[src/rtl/sha256_round_ctrl.sv]
// sha256_round_ctrl: round sequencer for one 512-bit SHA-256 block.
// Holds the working registers A..H, a 16-word sliding message-schedule
// window and the K table, and drives an external combinational round datapath.
// The chaining value is added back in at the end of the block, and the
// resulting digest is held until the consumer accepts it.
module sha256_round_ctrl #(
   parameter int BIT_W  = 32,
   parameter int ROUNDS = 64
) (
   input  logic             clk,
   input  logic             rst_n,
   input  logic             blk_valid,
   output logic             blk_ready,
   input  logic [511:0]     blk_data,
   input  logic [255:0]     hash_in,
   output logic [5:0]       round_idx,
   output logic [BIT_W-1:0] k_out,
   output logic [BIT_W-1:0] w_out,
   output logic [BIT_W-1:0] a_q,
   output logic [BIT_W-1:0] b_q,
   output logic [BIT_W-1:0] c_q,
   output logic [BIT_W-1:0] d_q,
   output logic [BIT_W-1:0] e_q,
   output logic [BIT_W-1:0] f_q,
   output logic [BIT_W-1:0] g_q,
   output logic [BIT_W-1:0] h_q,
   input  logic [BIT_W-1:0] a_nx,
   input  logic [BIT_W-1:0] b_nx,
   input  logic [BIT_W-1:0] c_nx,
   input  logic [BIT_W-1:0] d_nx,
   input  logic [BIT_W-1:0] e_nx,
   input  logic [BIT_W-1:0] f_nx,
   input  logic [BIT_W-1:0] g_nx,
   input  logic [BIT_W-1:0] h_nx,
   output logic             busy,
   output logic             digest_valid,
   input  logic             digest_ready,
   output logic [255:0]     digest_out
);

   typedef enum logic [1:0] {IDLE, ROUND, FINAL, DONE} state_t;

   localparam logic [5:0] LAST_T = 6'(ROUNDS - 1);

   localparam logic [31:0] K_TAB [64] = '{
      32'h428a2f98, 32'h71374491, 32'hb5c0fbcf, 32'he9b5dba5, 32'h3956c25b, 32'h59f111f1, 32'h923f82a4, 32'hab1c5ed5,
      32'hd807aa98, 32'h12835b01, 32'h243185be, 32'h550c7dc3, 32'h72be5d74, 32'h80deb1fe, 32'h9bdc06a7, 32'hc19bf174,
      32'he49b69c1, 32'hefbe4786, 32'h0fc19dc6, 32'h240ca1cc, 32'h2de92c6f, 32'h4a7484aa, 32'h5cb0a9dc, 32'h76f988da,
      32'h983e5152, 32'ha831c66d, 32'hb00327c8, 32'hbf597fc7, 32'hc6e00bf3, 32'hd5a79147, 32'h06ca6351, 32'h14292967,
      32'h27b70a85, 32'h2e1b2138, 32'h4d2c6dfc, 32'h53380d13, 32'h650a7354, 32'h766a0abb, 32'h81c2c92e, 32'h92722c85,
      32'ha2bfe8a1, 32'ha81a664b, 32'hc24b8b70, 32'hc76c51a3, 32'hd192e819, 32'hd6990624, 32'hf40e3585, 32'h106aa070,
      32'h19a4c116, 32'h1e376c08, 32'h2748774c, 32'h34b0bcb5, 32'h391c0cb3, 32'h4ed8aa4a, 32'h5b9cca4f, 32'h682e6ff3,
      32'h748f82ee, 32'h78a5636f, 32'h84c87814, 32'h8cc70208, 32'h90befffa, 32'ha4506ceb, 32'hbef9a3f7, 32'hc67178f2
   };

   state_t           state;
   state_t           state_nx;
   logic [5:0]       t_q;
   logic [BIT_W-1:0] w_win [16];
   logic [BIT_W-1:0] chain [8];
   logic [BIT_W-1:0] w_new;
   logic             accept;

   function automatic logic [BIT_W-1:0] ror(input logic [BIT_W-1:0] x, input int n);
      return (x >> n) | (x << (BIT_W - n));
   endfunction

   function automatic logic [BIT_W-1:0] sig0(input logic [BIT_W-1:0] x);
      return ror(x, 7) ^ ror(x, 18) ^ (x >> 3);
   endfunction

   function automatic logic [BIT_W-1:0] sig1(input logic [BIT_W-1:0] x);
      return ror(x, 17) ^ ror(x, 19) ^ (x >> 10);
   endfunction

   assign accept = (state == IDLE) && blk_valid;

   // Window slot 0 is W[t]; the word entering slot 15 is W[t+16].
   assign w_new = sig1(w_win[14]) + w_win[9] + sig0(w_win[1]) + w_win[0];

   // State register.
   always_ff @(posedge clk or negedge rst_n) begin
      if (!rst_n) begin
         state <= IDLE;
      end else begin
         state <= state_nx;
      end
   end

   // Next-state logic and handshake/datapath-facing outputs.
   always_comb begin
      state_nx     = state;
      blk_ready    = 1'b0;
      busy         = 1'b0;
      digest_valid = 1'b0;
      round_idx    = '0;
      k_out        = '0;
      w_out        = '0;
      case (state)
         IDLE: begin
            blk_ready = 1'b1;
            if (blk_valid) state_nx = ROUND;
         end
         ROUND: begin
            busy      = 1'b1;
            round_idx = t_q;
            k_out     = K_TAB[t_q];
            w_out     = w_win[0];
            if (t_q == LAST_T) state_nx = FINAL;
         end
         FINAL: begin
            busy     = 1'b1;
            state_nx = DONE;
         end
         DONE: begin
            digest_valid = 1'b1;
            if (digest_ready) state_nx = IDLE;
         end
         default: state_nx = IDLE;
      endcase
   end

   // Round counter: cleared on accept, wraps 63->0 as ROUND is left.
   always_ff @(posedge clk or negedge rst_n) begin
      if (!rst_n) begin
         t_q <= '0;
      end else if (accept) begin
         t_q <= '0;
      end else if (state == ROUND) begin
         t_q <= t_q + 6'd1;
      end
   end

   // Working registers A..H and the chaining copy.
   always_ff @(posedge clk or negedge rst_n) begin
      if (!rst_n) begin
         {a_q, b_q, c_q, d_q, e_q, f_q, g_q, h_q} <= '0;
         for (int i = 0; i < 8; i++) chain[i] <= '0;
      end else if (accept) begin
         {a_q, b_q, c_q, d_q, e_q, f_q, g_q, h_q} <= hash_in;
         for (int i = 0; i < 8; i++) chain[i] <= hash_in[(7 - i) * BIT_W +: BIT_W];
      end else if (state == ROUND) begin
         {a_q, b_q, c_q, d_q, e_q, f_q, g_q, h_q} <= {a_nx, b_nx, c_nx, d_nx, e_nx, f_nx, g_nx, h_nx};
      end
   end

   // Message-schedule window: loaded with the block, shifts once per round.
   always_ff @(posedge clk or negedge rst_n) begin
      if (!rst_n) begin
         for (int i = 0; i < 16; i++) w_win[i] <= '0;
      end else if (accept) begin
         for (int i = 0; i < 16; i++) w_win[i] <= blk_data[(15 - i) * BIT_W +: BIT_W];
      end else if (state == ROUND) begin
         for (int i = 0; i < 15; i++) w_win[i] <= w_win[i + 1];
         w_win[15] <= w_new;
      end
   end

   // Digest: chaining value plus final registers, word-wise with no carry between words.
   always_ff @(posedge clk or negedge rst_n) begin
      if (!rst_n) begin
         digest_out <= '0;
      end else if (state == FINAL) begin
         digest_out <= {chain[0] + a_q, chain[1] + b_q, chain[2] + c_q, chain[3] + d_q,
                        chain[4] + e_q, chain[5] + f_q, chain[6] + g_q, chain[7] + h_q};
      end
   end

endmodule

[config.mk]
export PLATFORM = ihp-sg13g2
export DESIGN_NAME = sha256_round_ctrl
export DESIGN_NICKNAME = d
export VERILOG_FILES = /design/src/rtl/sha256_round_ctrl.sv
export SDC_FILE = /design/constraint.sdc
export NUM_CORES = 2
export LEC_CHECK = 0
export ABC_AREA = 1
export ABC_CLOCK_PERIOD_IN_PS = 3300
export BUFFER_PORTS_ARGS = -buffer_cell sg13g2_buf_2
export CAP_MARGIN = 20
export CORE_MARGIN = 20
export CORE_UTILIZATION = 46
export CTS_CLUSTER_SIZE = 8
export DETAILED_ROUTE_END_ITERATION = 8
export GPL_TIMING_DRIVEN = 0
export PLACE_DENSITY = 0.77
export SYNTH_ARGS = -nofsm -noshare
export SYNTH_HDL_FRONTEND = slang
export SYNTH_SLANG_ARGS = --single-unit
export TNS_END_PERCENT = 50
[constraint.sdc]
create_clock -name clk -period 3.3 [get_ports clk]
set_input_delay 0.165 -clock clk [delete_from_list [all_inputs] [get_ports clk]]
set_output_delay 0.165 -clock clk [all_outputs]
set_load 0.02 [all_outputs]
# After elaboration in Yosys (flattened, before gate mapping)
# Memory sizes are Yosys's and may differ from the RTL's.
# Cells that the tools add are included.
[word_totals] register_bits=1288 mem_bits_ro=2048 in_bits=1028 out_inout_bits=585 memories=1
[mem_list] memory="(no name shown)" words=64 width=32 read_ports=1 rd_clocked_by_memory_dff=0 wr=0 line="107" rtl="k_out = K_TAB[t_q];"
[classes] addsub=12 magnitude_cmp=1 eq_ne=7 mux=32 bitwise_logic=9 n_reduce_logical=5
[op_table] op="512-bit two-way mux" count=2
[op_table] op="32-bit two-way mux" count=20
[op_table] op="32-bit adder" count=11
[op_table] op="32-bit XOR" count=2
[op_table] op="13-bit by 32-bit OR with 32-bit output" count=1
[op_table] op="14-bit by 32-bit OR with 32-bit output" count=1
[op_table] op="15-bit by 32-bit OR with 32-bit output" count=1
[op_table] op="25-bit by 32-bit OR with 32-bit output" count=1
[op_table] op="32-bit by 22-bit XOR with 32-bit output" count=1
[op_table] op="32-bit by 29-bit XOR with 32-bit output" count=1
[op_table] op="6-bit two-way mux" count=3
[op_table] op="2-bit one-hot mux with 4 select lines" count=1
[op_table] op="7-bit >= comparator (second input constant)" count=1
[op_table] op="6-bit inverter with 7-bit output" count=1
[op_table] op="6-bit by 1-bit adder with 6-bit output (second input constant)" count=1
[op_table] op="6-bit == test (second input constant)" count=1
[op_table] op="2-bit two-way mux" count=3
[op_table] op="2-bit != test (second input constant)" count=3
[op_table] op="2-bit == test (second input constant)" count=2
[op_table] op="1-bit two-way mux" count=3
[op_table] op="3-bit AND reduction" count=1
[op_table] op="2-bit by 1-bit == test with 1-bit output (second input constant)" count=1
[op_table] op="2-bit zero test" count=1
[op_table] op="2-bit nonzero test" count=1
[op_table] op="2 further kinds" count=2

# Depth between registers and ports, before layout
[depth] word_depth=8 depth_mapped=46 ltp_nobuf=45

# Least setup slack after synthesis
# No wires, ideal clock.
[synth_path] kind="register -> register" from="reg b_q[1]" to="reg digest_out[222]" setup_time_ns=0.117 arrival_time_ns=2.677 slack_ns=0.506 stages_incl_launch_ff=36 n_path_buf=0 period_less_slack_ns=2.794 cell_sequence="dfrbpq_1 > xor2_1 > nand2_2 > o21ai_1 > o21ai_1 > o21ai_1 > nand2_2 > a21oi_2 > nand2_2 > nand2b_2 > nand2_2 > nand2b_2 > nand2_2 > nand2b_2 > nand2_2 > nand2_2 > nand2_2 > nand2b_2 > nand3_1 > nand2_2 > o21ai_1 > o21ai_1 > nand3_1 > nand2b_2 > nand3_1 > nand2_2 > nand3_1 > nand2_2 > nand3_1 > nand2_2 > nand3_1 > nand2_2 > nand2_2 > nand2_2 > nand3_1 > nand2_2"
[synth_via] elab_chain_cells=1
[synth_lines] element="start: declaration" line="20" rtl="output logic [BIT_W-1:0] b_q,"
[synth_lines] element="start signal: assignment" line="140" rtl="{a_q, b_q, c_q, d_q, e_q, f_q, g_q, h_q} <= hash_in;"
[synth_lines] element="start signal: assignment" line="143" rtl="{a_q, b_q, c_q, d_q, e_q, f_q, g_q, h_q} <= {a_nx, b_nx, c_nx, d_nx, e_nx, f_nx, g_nx, h_nx};"
[synth_lines] element="32-bit adder" line="164" rtl="digest_out <= {chain[0] + a_q, chain[1] + b_q, chain[2] + c_q, chain[3] + d_q,"
[synth_lines] element="end signal: assignment" line="164"
[synth_lines] element="end: declaration" line="38" rtl="output logic [255:0] digest_out"
# Every way passes these cells.
# A chain may end at the register's enable or synchronous reset.

# Final worst setup path
[layout_path] from="reg e_q[1]" to="reg digest_out[117]"
[layout_via] elab_chain_cells=1
[layout_lines] element="start: declaration" line="23" rtl="output logic [BIT_W-1:0] e_q,"
[layout_lines] element="start signal: assignment" line="140"
[layout_lines] element="start signal: assignment" line="143"
[layout_lines] element="32-bit adder" line="165" rtl="chain[4] + e_q, chain[5] + f_q, chain[6] + g_q, chain[7] + h_q};"
# Every way passes these cells.

==> metrics.txt <==
CP delay by family, top simple AND/OR/NAND/NOR gates; clock slew at reported path FFs approximately 0.030 ns; Reg2Reg Setup Slack -0.33 ns; GR Util All Layers 0.2126; synth-to-layout area growth 40.23%; final hold vios 0; Max-slew headroom 0.7490; largest family of logic cells by synthesized area compound AO/OA/AOI/OAI gates; Die W roughly 560 µm; I/O pin count roughly 1.6k; Final WS setup -0.3314 ns; status finished with violations; Peak Freq approximately 280 MHz; die footprint roughly 320000 µm²; core area approximately 270000 µm²; Placement Setup Slack -0.5689 ns; Final nets approximately 14k; FP Rows approximately 140; Final Cell Area 177300 µm²; I/O Buffers about 1.6k; Metal2 wire length about 230000 µm; skew final between 0.02 and 0.025 ns; syn nets approximately 9.8k; DRC Markers 0; #FFs+latches synth approximately 1.3k; failing checks max-fanout violations, negative setup slack; ys flop type dfrbpq_1; Seq/Total Area, Yosys 0.4990; final WL about 570000 µm; yosys warns 1; simple-gate share of the synthesized area 0.1684; Tcrit/Tclk final 1.100; Synth Instances 8775; Final setup viols 26; Buf/Inv on CP 8; post-synth cell types 32; first-pass GRT wire length approximately 740000 µm; post-synthesis mux area share 0; CTS tree done; via count of the first global-routing pass approximately 80k; Vert. Die Dim between 500 and 600 µm; CTS H-tree lvls 5; CP Launch Type flip-flop; Metal4 wire len around 110000 µm; synthesized area roughly 130000 µm²; maxcap violations 0; Slew Viols, Final 0; Root Buffer buf_16; post-DR vias/cell 7.122; share of cells above drive strength 1 0.1717; FF+latch area 63130 µm²; Crit. End Element flip-flop; RSZ-0062 raised after global routing true; post-route ant nets 0; largest net degree at the start of global routing 17; hold slack 0.1684 ns; slowest CP cell nand3_1; Final HPWL DP roughly 420000 µm; GPL Wtd Cong about 0.70; Area after DPL approximately 150000 µm²; CTS Sinks between 1k and 1.5k; area share of xor/xnor cells in the synthesized design 0.05109; post-synthesis compound-gate area fraction 0.1903; commonest non-fill, non-tap cells in the layout buf_2, buf_1, nand2_1; Critical Path RT about 3.6 ns; max layer used Metal5; Multi-input gate area about 52000 µm²; Clk Latency, worst-skew pair around 0.45 ns; post-route minimum period 3.631 ns; CP Class flip-flop to flip-flop; TritonCTS Buffers between 200 and 250; initial antenna violation count 43; DRT iter0 DRCs about 12k; Slew @ Worst Pin approximately 0.63 ns; fillers about 12k; grt ovf 0; crit-path max FO 3; Metal3 wire length 218700 µm; drt pass-1 iters 9; Avg Cell Area, Syn 14.41 µm²; CP Data Arrival Time between 3 and 4 ns; WL/cell around 45 µm; Hold Path Class primary input to flip-flop; tap cells 0; most common cell after layout, fill and taps aside buf_2; CTS Buffer Depth 4; max-fanout violation count 3; Initial Util 0.4625; vias 91.19k; max incr delay on CP 0.21 ns
worst register-to-register path: cells and delay by family (launching register included):
| family | cells | stage delay [ns] |
|---|---|---|
| and+or+nand+nor | 19 | 1.77 |
| buffers and inverters | 8 | 0.64 |
| DFF | 1 | 0.20 |
| AOI/OAI and AO/OA | 7 | 0.75 |
| xor gates and xnor gates | 1 | 0.17 |
timing repair:
action / 4_1_cts / 5_1_grt
cloned: 0 / 0
hold buffers: 1131 / 0
gates resized for setup: 14 / 116
pin swaps: 2 / 114
setup buffers: 3 / 441
hold endpoints to repair: 1025 / 0
endpoints found under the setup margin: 42 / 75
cell usage after synthesis, types with 14 or more instances:
library cell	count	share of area
o21ai_1	1047	0.075
a22oi_1	601	0.052
a21oi_1	728	0.052
dfrbpq_1	1288	0.50
xor2_1	195	0.022
nand2b_1	181	0.013
nand2_2	173	0.015
nand2b_2	32	0.0037
buf_1	516	0.030
inv_1	1338	0.058
nand3b_1	17	0.0017
nor3_1	14	0.0010
nor2_1	546	0.031
xnor2_1	250	0.029
nand2_1	1417	0.081
nor2b_1	45	0.0032
a21o_1	97	0.0097
nand3_1	231	0.017
flip-flops by register name, indices dropped and copies added, names as in the netlist, 6 cells and up:
register	cells
a_q	32
b_q	32
c_q	32
chain	256
d_q	32
digest_out	256
e_q	32
f_q	32
g_q	32
h_q	32
t_q	6
w_win	512
final timing paths:
path,startpoint,endpoint,cells after the start
min in group asynchronous,rst_n,w_win[502],3
max reg2reg,e_q[1],digest_out[117],35
min reg2reg,digest_out[223],digest_out[223],2
max,e_q[1],digest_out[117],35
min,blk_data[482],w_win[482],3
max in group asynchronous,rst_n,digest_out[80],8
routing by layer:
layer | up-vias | GRT usage
Metal5 | - | 0.009386
Metal4 | 1259 | 0.08017
Metal3 | 9991 | 0.3014
Metal2 | 42442 | 0.4836
Metal1 | 37501 | -
metrics by stage:
stage,util,instances,TNS (ns)
floorplan,-,8775,0
global placement,0.5160,10387,-
detailed placement,0.5322,10998,-4.686
CTS,0.6350,12343,0
global route,0.6486,12802,-10.74
finish,0.6486,12804,-3.880
logic make-up after synthesis:
logic type | count (synthesis)
AOI/OAI and AO/OA | 2487
DFF | 1288
xor gates and xnor gates | 445
buffers and inverters | 1877
and+or+nand+nor | 2678
layout make-up:
| type | instances | share of cell area |
|---|---|---|
| sequential | 1288 | 0.3560 |
| multi-input combinational | 5610 | 0.2941 |
| timing repair buffer | 3798 | 0.2303 |
| clock buffer | 211 | 0.05397 |
| inverter | 1340 | 0.04118 |
| buffer | 527 | 0.02356 |
| antenna | 30 | 0.0009208 |
Power is left out: the tool's default activity adds up to more than one toggle a clock period on the data nets, which glitch-free logic cannot reach.
